File: src/rtl/mem_arbiter.sv
// mem_arbiter: two-port arbiter in front of the single synchronous-read
// memory of the multicycle core. Port 0 (CPU datapath) has fixed priority.
// Port 1 (loader/debug) is forced through after MAX_WAIT lost arbitrations.
// Each transaction occupies two cycles: ACCESS (gnt + memory strobe), then
// RESPOND (done + read data).
// Optional build macro MEM_ARB_STATS_EN adds saturating 16-bit per-port
// grant counters on ports stat_gnt0 / stat_gnt1.
module mem_arbiter #(
    parameter int ADDR_W   = 32,
    parameter int DATA_W   = 32,
    parameter int MAX_WAIT = 4
) (
    input  logic              clk,
    input  logic              reset,

    input  logic              p0_req,
    input  logic              p0_we,
    input  logic [ADDR_W-1:0] p0_addr,
    input  logic [DATA_W-1:0] p0_wdata,
    output logic              p0_gnt,
    output logic              p0_done,
    output logic [DATA_W-1:0] p0_rdata,

    input  logic              p1_req,
    input  logic              p1_we,
    input  logic [ADDR_W-1:0] p1_addr,
    input  logic [DATA_W-1:0] p1_wdata,
    output logic              p1_gnt,
    output logic              p1_done,
    output logic [DATA_W-1:0] p1_rdata,

    output logic              mem_en,
    output logic              mem_we,
    output logic [ADDR_W-1:0] mem_addr,
    output logic [DATA_W-1:0] mem_wdata,
    input  logic [DATA_W-1:0] mem_rdata,

    output logic              busy
`ifdef MEM_ARB_STATS_EN
    ,
    output logic [15:0]       stat_gnt0,
    output logic [15:0]       stat_gnt1
`endif
);

    typedef enum logic [1:0] {
        IDLE    = 2'd0,
        ACCESS  = 2'd1,
        RESPOND = 2'd2
    } state_t;

    localparam int                CNT_W      = $clog2(MAX_WAIT + 1);
    localparam logic [CNT_W-1:0]  WAIT_LIMIT = CNT_W'(MAX_WAIT);

    state_t            state;
    logic              owner;      // 0 = port 0, 1 = port 1
    logic              owner_we;   // latched direction of the in-flight access
    logic [CNT_W-1:0]  wait_cnt;   // consecutive arbitrations port 1 has lost
    logic [DATA_W-1:0] rdata_q0;
    logic [DATA_W-1:0] rdata_q1;

    logic any_req;
    logic pick1;
    logic resp_read;

    // Arbitration decision: port 0 wins ties unless port 1 has starved long enough
    always_comb begin
        // NOTE: every always_comb output gets a value on entry, so no path can infer a latch.
        any_req   = p0_req | p1_req;
        pick1     = p1_req & (~p0_req | (wait_cnt == WAIT_LIMIT));
        resp_read = (state == RESPOND) & ~owner_we;
    end

    // Main FSM with registered grant/done/memory strobes and starvation counter
    always_ff @(posedge clk or negedge reset) begin
        // NOTE: state uses non-blocking assignments so every register samples pre-edge values.
        if (!reset) begin
            state     <= IDLE;
            owner     <= 1'b0;
            owner_we  <= 1'b0;
            wait_cnt  <= '0;
            busy      <= 1'b0;
            mem_en    <= 1'b0;
            mem_we    <= 1'b0;
            mem_addr  <= '0;
            mem_wdata <= '0;
            p0_gnt    <= 1'b0;
            p1_gnt    <= 1'b0;
            p0_done   <= 1'b0;
            p1_done   <= 1'b0;
        end else begin
            // Pulses default low; only the cycle that needs them raises them.
            p0_gnt  <= 1'b0;
            p1_gnt  <= 1'b0;
            p0_done <= 1'b0;
            p1_done <= 1'b0;
            mem_en  <= 1'b0;
            mem_we  <= 1'b0;

            case (state)
                IDLE, RESPOND: begin
                    if (any_req) begin
                        state  <= ACCESS;
                        busy   <= 1'b1;
                        owner  <= pick1;
                        mem_en <= 1'b1;
                        if (pick1) begin
                            owner_we  <= p1_we;
                            mem_we    <= p1_we;
                            mem_addr  <= p1_addr;
                            mem_wdata <= p1_wdata;
                            p1_gnt    <= 1'b1;
                            wait_cnt  <= '0;
                        end else begin
                            owner_we  <= p0_we;
                            mem_we    <= p0_we;
                            mem_addr  <= p0_addr;
                            mem_wdata <= p0_wdata;
                            p0_gnt    <= 1'b1;
                            if (p1_req && (wait_cnt != WAIT_LIMIT))
                                wait_cnt <= wait_cnt + CNT_W'(1);
                        end
                    end else begin
                        state <= IDLE;
                        busy  <= 1'b0;
                    end
                end

                ACCESS: begin
                    state <= RESPOND;
                    busy  <= 1'b1;
                    if (owner) p1_done <= 1'b1;
                    else       p0_done <= 1'b1;
                end

                default: begin
                    state <= IDLE;
                    busy  <= 1'b0;
                end
            endcase
        end
    end

    // Hold the owner's read data after its done pulse, until its next read completes
    always_ff @(posedge clk or negedge reset) begin
        if (!reset) begin
            rdata_q0 <= '0;
            rdata_q1 <= '0;
        end else if (resp_read) begin
            if (owner) rdata_q1 <= mem_rdata;
            else       rdata_q0 <= mem_rdata;
        end
    end

    // Memory data arrives during RESPOND, so pass it through in that cycle
    // to make it valid alongside done; the holding register covers later cycles.
    always_comb begin
        p0_rdata = rdata_q0;
        p1_rdata = rdata_q1;
        if (resp_read) begin
            if (owner) p1_rdata = mem_rdata;
            else       p0_rdata = mem_rdata;
        end
    end

`ifdef MEM_ARB_STATS_EN
    // Saturating per-port grant counters
    always_ff @(posedge clk or negedge reset) begin
        if (!reset) begin
            stat_gnt0 <= '0;
            stat_gnt1 <= '0;
        end else begin
            if (p0_gnt && (stat_gnt0 != 16'hFFFF)) stat_gnt0 <= stat_gnt0 + 16'd1;
            if (p1_gnt && (stat_gnt1 != 16'hFFFF)) stat_gnt1 <= stat_gnt1 + 16'd1;
        end
    end
`endif

endmodule

File: config.mk
export PLATFORM = asap7
export DESIGN_NAME = mem_arbiter
export DESIGN_NICKNAME = d
export VERILOG_FILES = /design/src/rtl/mem_arbiter.sv
export SDC_FILE = /design/constraint.sdc
export NUM_CORES = 1
export LEC_CHECK = 0
export BUFFER_PORTS_ARGS = -buffer_cell BUFx4_ASAP7_75t_R
export CORE_MARGIN = 1
export CORE_UTILIZATION = 49
export CORNER = WC
export CTS_CLUSTER_SIZE = 16
export DETAILED_ROUTE_END_ITERATION = 8
export HOLD_SLACK_MARGIN = 12.0
export PLACE_DENSITY = 0.88
export SYNTH_ARGS = -nofsm -noshare
export SYNTH_HDL_FRONTEND = slang
export SYNTH_SLANG_ARGS = --single-unit
File: constraint.sdc
# times in ps, capacitances in fF
create_clock -name clk -period 413 [get_ports clk]
set_input_delay 20.65 -clock clk [delete_from_list [all_inputs] [get_ports clk]]
set_output_delay 20.65 -clock clk [all_outputs]
set_load 5 [all_outputs]
==> results_dict.tcl, run 1 <==
set metrics [dict create \
    status "did not finish" \
    stop_stage "5_1_grt" \
    stop_error "[ERROR DPL-0033] detailed placement checks failed during check placement." \
    grt_max_degree 76 \
    syn_inst 471 \
    synth_flop_cell "DFFASRHQNx1" \
    initial_core_util_pct 50.3 \
    ys_seq_area_share_pct 62.2 \
    cts_buffer_depth 2 \
    portBuffers 300 \
    h-tree-depth 4 \
    num_io_pins 301 \
    synth-seq-cells 141 \
    synthArstFlopShare_pct 100 \
    syn_area_per_cell_um2 0.182 \
    worst_path_end_type "primary output" \
    hpwl_um 1760 \
    place_area_um2 124 \
    cts.sinks 141 \
    syn_area_um2 85.9 \
    cts_buffers 17 \
    cts-root-buf "BUFx4" \
    crit_endpoint "p1_rdata[21]" \
    place.gp.congestion 0.575 \
    ys_warn_count 1 \
    die_y_um 15.2 \
    rows 48 \
    ys_types 24 \
    die_w_um 15.2 \
]
-- Yosys cell counts (2+ instances only) --
cell | count | share of area [%]
INVx1 | 76 | 3.9
NOR2x1 | 2 | 0.20
BUFx6f | 3 | 0.51
DFFASRHQNx1 | 141 | 62
OAI21x1 | 2 | 0.27
OR4x1 | 2 | 0.24
BUFx3 | 8 | 0.81
AO222x2 | 65 | 13
AO21x1 | 3 | 0.31
BUFx2 | 24 | 2.0
AND3x1 | 2 | 0.20
NAND2x1 | 65 | 6.6
INVx2 | 2 | 0.14
OA21x2 | 65 | 7.7
XNOR2x2 | 2 | 0.37
-- metrics by stage --
step           hold WS [ps]  setup TNS [ps]  util (%)  std cells  setup slack [ps]
3_3_place_gp           56.2               0      72.8        989              21.9
2_1_floorplan         -7.60               0         -        611             0.262
3_5_place_dp           55.4               0      72.8        989              13.8
4_1_cts               -52.3           -5479      87.2       1248              -101
-- cells by family after synthesis --
kind of cell	synth area share (%)
other	0.0509
buffers and inverters	7.67
xor gates and xnor gates	0.373
and+or+nand+nor	7.57
AOI/OAI and AO/OA	22.1
DFF	62.2
-- what timing repair did --
item	4_1_cts
pin swaps	11
endpoints found under the setup margin	64
setup buffers	15
hold buffers	209
hold endpoints to repair	208
cloned	3
==> run 2: changes to the inputs <==
- CORE_UTILIZATION: 49 -> 40
- CTS_CLUSTER_SIZE: 16 -> default
- HOLD_SLACK_MARGIN: 12.0 -> default
- PLACE_DENSITY: 0.88 -> default
- PLACE_DENSITY_LB_ADDON: default -> 0.15
==> run 2 against run 1 <==
The flow now finishes, with violations (setup timing). Synthesized cell count unchanged. Area after synthesis unchanged.
==> results_dict.tcl, run 2 <==
set metrics [dict create \
    p_per_area_nw_per_um2 10800 \
    worstSkewPairLatency_ps 123 \
    path_class "reg2out" \
    h-tree-depth 4 \
    tns_ps -5756 \
    setup_ws_ps -99.8 \
    routedWlPerCell_um 2.29 \
    synth_area_leader_cell "DFFASRHQNx1" \
    drt-initial-drc-count 236 \
    dr.pass1.iters 4 \
    crit_top_cell "BUFx12f" \
    initial_core_util_pct 41.2 \
    crit_fanout 7 \
    maxSlewViolCount 0 \
    grt.total_usage_pct 11.8 \
    ys_warn_count 1 \
    r2r_cells 8 \
    critPathTopFamily "buffers and inverters" \
    synth_flop_cell "DFFASRHQNx1" \
    max_freq_mhz 1950 \
    die_w_um 16.7 \
    diodes 0 \
    drive_above_1_share_pct 72.3 \
    grt_pass1_vias 8113 \
    core_region_area_um2 209 \
    portBuffers 300 \
    syn_area_um2 85.9 \
    worst_path_largest_cell_delay_ps 103 \
    die_area_um2 277 \
    worstPathRequired_ps 392 \
    synth.top_cell.area_share_pct 62.2 \
    crit_path_start_kind "flop" \
    via_per_inst 6.39 \
    rows 53 \
    cts.sinks 141 \
    slew-limit-headroom_pct 55.3 \
    fin_crit_sh_pct 124 \
    synthArstFlopShare_pct 100 \
    cts_buffers 17 \
    synth.area.top_cells "DFFASRHQNx1 (62%), AO222x2 (13%), OA21x2 (7.7%)" \
    cts_tree "built" \
    die_y_um 16.7 \
    fin_skew_ps 7.86 \
    period_needed_ps 513 \
    path_buf_inv 4 \
    hold_path.class "in2reg" \
    cts_buffer_depth 2 \
    area_growth_pct 106 \
    setup_violations 68 \
    path_cells "INVx2 > OR4x2 > BUFx12f > BUFx12f > NAND2x2 > OA21x2 > BUFx6f" \
    syn_inst 471 \
    num_io_pins 301 \
    final_util_pct 84.7 \
    totalWireLength_um 3580 \
    vdd_drop_max_mv 5.58 \
    synth_most_common_cell "DFFASRHQNx1" \
    cts-root-buf "BUFx4" \
    cp_data_arrival_time_ps 492 \
    hpwl_um 1810 \
    syn_area_per_cell_um2 0.182 \
    overflow 0 \
    crit_slowest_cell "DFFASRHQNx1" \
    p_leak_nw 2000 \
    violations "setup timing" \
    p_total_mw 1.92 \
    drc 0 \
    ys_top_cells_by_count "DFFASRHQNx1 (141), INVx1 (76), AO222x2 (65), NAND2x1 (65), OA21x2 (65)" \
    worst-path-stages 7 \
    tightest_slew_ps 143 \
    place.gp.congestion 0.580 \
    critPathCaptureType "output port" \
    layout_commonest_cell "BUFx2" \
    grt_max_degree 60 \
    hold_path_depth 4 \
    dr_total_vias 9989 \
    final_cell_mix "BUFx2 (515), BUFx4 (237), DFFASRHQNx1 (141), TIEHIx1 (141), INVx1 (74)" \
    hold_viol 0 \
    synth-seq-cells 141 \
    ys_seq_area_share_pct 62.2 \
    rsz0062_at_grt "true" \
    ys_types 24 \
    grt_pass1_wl_um 4140 \
    nets 1611 \
    antenna_left 0 \
    clk_pin_slew_ps 24 \
    status "finished, violations left" \
    maxCapViolations 0 \
]
## run 2: cell families (layout without fill, tap and decap cells)
group | count (synthesis) | after routing | synth area share [%]
compound gates | 139 | 139 | 22.1
flops | 141 | 141 | 62.2
buf+inv | 114 | 961 | 7.67
xor+xnor | 2 | 2 | 0.373
simple gates | 74 | 74 | 7.57
other cells | 1 | 141 | 0.0509
## run 2: final cells by class
cell class / count / area (um2)
Inverter: 78 / 3.48
Tie cell: 141 / 6.17
Clock inverter: 12 / 1.85
Clock buffer: 20 / 3.95
Sequential cell: 141 / 53.5
Fill cell: 673 / 31.9
Timing Repair Buffer: 851 / 77.2
Multi-Input combinational cell: 215 / 27.6
Tap cell: 106 / 3.09
## run 2: worst paths after layout
kind                                         from                   endpoint  slack (ps)
max                             owner$_DFFE_PN0P_                p0_rdata[2]        -100
min                                   p1_wdata[3]   mem_wdata[3]$_DFFE_PN0P_           4
max reg2reg                     owner$_DFFE_PN0P_     rdata_q0[31]$_DFF_PN0_          -9
min reg2reg                rdata_q1[29]$_DFF_PN0_     rdata_q1[29]$_DFF_PN0_         100
max in group asynchronous                   reset  mem_wdata[22]$_DFFE_PN0P_         331
min in group asynchronous                   reset    mem_addr[8]$_DFFE_PN0P_           5
## run 2: power by group
group	switching (mW)	leakage (nW)	internal [mW]
Sequential	0.0658	345	0.477
Combinational	0.501	1550	0.560
Clock	0.140	102	0.170
Total	0.707	2000	1.21
## run 2: through the flow
stage	area (um2)	hold WS [ps]	instances	setup WS [ps]
3_5_place_dp	125	63.0	1002	24.1
3_3_place_gp	125	60.6	1002	29.7
4_1_cts	155	-53.5	1294	-94.6
6_report	177	4.35	1564	-99.8
2_1_floorplan	92.0	-7.60	611	0.262
5_1_grt	177	-2.33	1564	-114
## run 2: per-layer routing
metal	share of wire, %	GRT usage (%)	vias up	wire (um)
M5	6.9	4.82	0	246
M3	52	24.2	1024	1860
M4	13	5.66	226	477
M2	28	23.3	5278	991
M1	-	-	3461	-
M6	0	0	0	0
M7	0	0	-	0
## run 2: tightest hold or removal path, delay by kind of cell
kind            cells  cell delay (ps)
compound gates      1               42
buf+inv             3               88
## run 2: timing repair
item | in CTS | in global routing
endpoints found under the setup margin | 64 | 64
cloned | 10 | 0
pin swaps | 2 | 3
setup buffers | 33 | 9
hold buffers | 217 | 261
endpoints found under the hold margin | 194 | 97
No activity file was read; power rests on OpenSTA's default activity.
==> run 3: changes to the inputs <==
- GPL_TIMING_DRIVEN: default -> 0
==> run 3 against run 2 <==
The run still ends with setup timing unresolved. First-iteration DRC count up 19%. Combinational power about the same. Final area about the same. Wire length down 0.22%. Critical endpoint is now p1_rdata[14]. Largest power group unchanged.
==> results_dict.tcl, run 3 (synthesis results as in run 2) <==
set metrics [dict create \
    cts.sinks 141 \
    post-place-ws_ps -24.2 \
    crit_path_start_kind "flop" \
    grt.total_usage_pct 11.3 \
    drt-initial-drc-count 282 \
    tightest_slew_ps 234 \
    grt_pass1_vias 7819 \
    fin_hold_ws_ps 4.22 \
    drive_above_1_share_pct 71.9 \
    fin_crit_sh_pct 126 \
    cts_buffer_depth 2 \
    h-tree-depth 4 \
    hold_viol 0 \
    drc 0 \
    crit_fanout 8 \
    num_io_pins 301 \
    diodes 0 \
    p_leak_nw 2010 \
    nets 1623 \
    via_per_inst 6.32 \
    p_total_mw 1.89 \
    die_area_um2 277 \
    place.gp.congestion 0.565 \
    critPathCaptureType "output port" \
    core_region_area_um2 209 \
    status "finished, violations left" \
    maxCapViolations 0 \
    cts_buffers 17 \
    path_class "reg2out" \
    die_y_um 16.7 \
    area_growth_pct 106 \
    rsz0062_at_grt "true" \
    antenna_left 0 \
    clk_pin_slew_ps 24 \
    cp_data_arrival_time_ps 498 \
    overflow 0 \
    dr_total_vias 9955 \
    setup_ws_ps -106 \
    cts-root-buf "BUFx4" \
    maxSlewViolCount 0 \
    nFillCells 676 \
    final_cell_mix "BUFx2 (518), BUFx4 (236), DFFASRHQNx1 (141), TIEHIx1 (141), BUFx6f (82)" \
    slew-limit-headroom_pct 27.0 \
    period_needed_ps 519 \
    hold_path.class "in2reg" \
    totalWireLength_um 3570 \
    grt_pass1_wl_um 3990 \
    register_area_um2 53.5 \
    portBuffers 300 \
    worstSkewPairLatency_ps 123 \
    setup_violations 93 \
    multiInputGateArea_um2 27.3 \
    dpl.cell_count 1019 \
    routedWlPerCell_um 2.26 \
    cts_tree "built" \
    layout_commonest_cell "BUFx2" \
    initial_core_util_pct 41.2 \
    violations "setup timing" \
    layout.cells.non_filler 1576 \
    rows 53 \
    vdd_drop_max_mv 5.32 \
    p_per_area_nw_per_um2 10700 \
    dr.pass1.iters 4 \
    die_w_um 16.7 \
    max_freq_mhz 1930 \
    worstPathRequired_ps 392 \
    grt_max_degree 58 \
    fin_skew_ps 7.53 \
    hpwl_um 1800 \
]
## run 3: power by group
| group | switching (mW) | internal, mW | leakage [nW] |
|---|---|---|---|
| Combinational | 0.497 | 0.557 | 1570 |
| Sequential | 0.0638 | 0.477 | 345 |
| Clock | 0.133 | 0.164 | 96.3 |
## run 3: critical path, cell delays in order (launching register included)
cell         delay [ps]
DFFASRHQNx1         100
INVx3                21
OR4x1                72
BUFx6f               46
BUFx6f               39
NAND2x1              19
OA21x2               41
BUFx6f               30
## run 3: through the flow
stage          utilization, %  TNS, ps  area [um2]
2_1_floorplan               -        0        92.0
3_3_place_gp             60.3    -1177         126
5_1_grt                  84.8    -7497         177
4_1_cts                  74.0    -5772         154
6_report                 84.8    -6240         177
3_5_place_dp             60.7    -1253         127
## run 3: metal layers
layer / vias up / GRT usage, % / wire length (um)
M3: 1072 / 21.9 / 1880
M7: - / 0 / 0
M6: 0 / 0 / 5
M5: 2 / 5.32 / 229
M1: 3485 / - / -
M2: 5167 / 22.2 / 947
M4: 229 / 6.68 / 507
## run 3: layout make-up
class	instances	area share (%)
multi-input combinational	215	15.4
timing repair buffer	827	41.5
buffer	36	2.74
tie	141	3.49
inverter	78	1.95
clock inverter	11	0.684
sequential	141	30.2
clock buffer	21	2.22
tap	106	1.75
## run 3: worst paths after layout
check | start | endpoint | slack [ps] | depth (start not counted)
setup / recovery | state[0]$_DFF_PN0_ | p1_rdata[14] | -106 | 7
hold / removal | p1_wdata[30] | mem_wdata[30]$_DFFE_PN0P_ | 4 | 4
setup reg to reg | state[0]$_DFF_PN0_ | rdata_q1[27]$_DFF_PN0_ | -8 | 8
hold reg to reg | rdata_q0[8]$_DFF_PN0_ | rdata_q0[8]$_DFF_PN0_ | 99 | 2
max in group asynchronous | reset | mem_wdata[12]$_DFFE_PN0P_ | 228 | 5
min in group asynchronous | reset | rdata_q1[21]$_DFF_PN0_ | 6 | 4
## run 3: repair_timing
action | CTS | global route
endpoints found under the hold margin | 274 | 91
cloned | 3 | 2
hold buffers | 216 | 263
gates resized for setup | 183 | 43
pin swaps | 3 | 2
endpoints found under the setup margin | 65 | 64
setup buffers | 20 | 22
==> run 4: changes to the inputs <==
- HOLD_SLACK_MARGIN: default -> 8.0
==> run 4 against run 3 <==
The run still ends with setup timing unresolved. Die area is the same. Sequential cell count is the same. Final cell count shrank 0.95%. Non-clock buffer count shrank 15. Clock skew grew 0.57 ps. Critical path type unchanged. Critical endpoint unchanged.
==> results_dict.tcl, run 4 (synthesis results as in run 2) <==
set metrics [dict create \
    p_total_mw 1.87 \
    nets 1608 \
    place.gp.congestion 0.565 \
    cp_data_arrival_time_ps 493 \
    nFillCells 681 \
    register_area_um2 53.5 \
    totalWireLength_um 3310 \
    place_area_um2 127 \
    hold_path_depth 4 \
    p_seq_share_pct 28.6 \
    hpwl_um 1800 \
    dpl.cell_count 1019 \
    worstPathRequired_ps 392 \
    maxCapViolations 0 \
    worst_path_largest_cell_delay_ps 109 \
    p_switching_uw 681 \
    h-tree-depth 4 \
    fin_crit_sh_pct 124 \
    period_needed_ps 514 \
    grt_pass1_wl_um 4000 \
    max_freq_mhz 1950 \
    hold_viol 0 \
    rsz0062_at_grt "true" \
    path_class "reg2out" \
    fin_hold_ws_ps 3.49 \
    final_util_pct 83.9 \
    drt-initial-drc-count 211 \
    critPathTopFamily "buffers and inverters" \
    r2r_cells 7 \
    pwr-share-comb_pct 55.5 \
    die_w_um 16.7 \
    num_io_pins 301 \
    tightest_slew_ps 226 \
    die_y_um 16.7 \
    setup_violations 65 \
    grt_pass1_vias 7830 \
    crit_slowest_cell "DFFASRHQNx1" \
    p_per_area_nw_per_um2 10700 \
    grt.total_usage_pct 11.3 \
    hold_path_end "mem_addr[10]$_DFFE_PN0P_" \
    worstSkewPairLatency_ps 123 \
    rrSetupSlack_ps -4 \
    area_growth_pct 104 \
    portBuffers 300 \
    cts.sinks 141 \
    crit_path_start_kind "flop" \
    drc 0 \
    hold_path.class "in2reg" \
    fin_area_um2 175 \
    r2r_end "rdata_q1[10]$_DFF_PN0_" \
    maxSlewViolCount 0 \
    violations "setup timing" \
    layout.cells.non_filler 1561 \
    p_leak_nw 1980 \
    grt_max_degree 58 \
    dr_total_vias 9698 \
    switching_share_pct 36.4 \
    final_cell_mix "BUFx2 (513), BUFx4 (236), DFFASRHQNx1 (141), TIEHIx1 (141), BUFx6f (80)" \
    crit_start "state[1]$_DFF_PN0_" \
    cts-root-buf "BUFx4" \
    antenna_left 0 \
    crit_fanout 10 \
    overflow 0 \
    clk_pin_slew_ps 25 \
    initial_core_util_pct 41.2 \
    tns_ps -5995 \
    cts_buffer_depth 2 \
    routedWlPerCell_um 2.12 \
    slew-limit-headroom_pct 29.4 \
    reg2reg_from "state[1]$_DFF_PN0_" \
    diodes 0 \
    dr.pass1.iters 4 \
    cts_buffers 17 \
    status "finished, violations left" \
    pwr-share-clk_pct 15.9 \
    drive_above_1_share_pct 71.0 \
    die_area_um2 277 \
    core_region_area_um2 209 \
    layout_commonest_cell "BUFx2" \
    intPower_mw 1.19 \
    via_per_inst 6.21 \
    critPathCaptureType "output port" \
    fin_skew_ps 8.10 \
    rows 53 \
    min-delay-start "p1_addr[10]" \
    cts_tree "built" \
    post-place-ws_ps -24.2 \
    multiInputGateArea_um2 26.7 \
    path_buf_inv 3 \
    path_cells "OR4x1 > BUFx6f > BUFx12f > NAND2x1 > OA21x2 > BUFx6f" \
    crit_top_cell "BUFx6f" \
    setup_ws_ps -101 \
    vdd_drop_max_mv 5.10 \
]
==> run 4: worst register-to-register path, stage delays in order (launching register included) <==
cell and delay (ps):
DFFASRHQNx1 109, OR4x1 82, BUFx6f 46, BUFx12f 41
NAND2x1 18, OA21x2 38, BUFx3 26, BUFx2 24
==> run 4: worst max-delay path by stage <==
| stage | end | slack, ps | cells past startpoint |
|---|---|---|---|
| final | p1_rdata[14] | -101 | 6 |
| after global routing | p0_rdata[12] | -112 | 7 |
| after CTS | p0_rdata[10] | -95 | 7 |
| after detailed placement | p0_rdata[10] | -24 | 7 |
| after global placement | p1_rdata[6] | -22 | 7 |
| after floorplan | rdata_q0[10]$_DFF_PN0_ | 0.3 | 6 |
==> run 4: cell type report <==
class                      instances  share of cell area [%]
timing repair buffer             812                    41.2
sequential                       141                    30.5
multi-input combinational        215                    15.3
tie                              141                    3.52
buffer                            36                    2.77
clock buffer                      21                    2.24
inverter                          78                    1.97
tap                              106                    1.77
clock inverter                    11                   0.692
==> run 4: routing by layer <==
layer	routed length (um)	vias up	share of wire [%]	GRT usage (%)
M1	-	3455	-	-
M2	931	5082	28	22.4
M3	1680	932	51	22.0
M4	468	223	14	6.67
M5	227	4	6.8	5.18
M6	4	2	0.12	0
M7	0	-	0	0
==> run 4: timing repair <==
action                     in CTS  in global routing
resized for setup             183                 22
setup endpoints to repair      65                 64
hold buffers                  218                261
setup buffers                  20                  8
hold endpoints to repair      276                 89
pin swaps                       3                  1
gates cloned                    3                  0
==> run 4: power groups by stage <==
stage | sequential [mW] | clock (mW) | combinational (mW)
floorplan | 0.527 | 0 | 0.518
global placement | 0.530 | 0 | 0.804
detailed placement | 0.531 | 0 | 0.808
CTS | 0.527 | 0.297 | 0.966
global route | 0.541 | 0.307 | 1.07
finish | 0.535 | 0.298 | 1.04
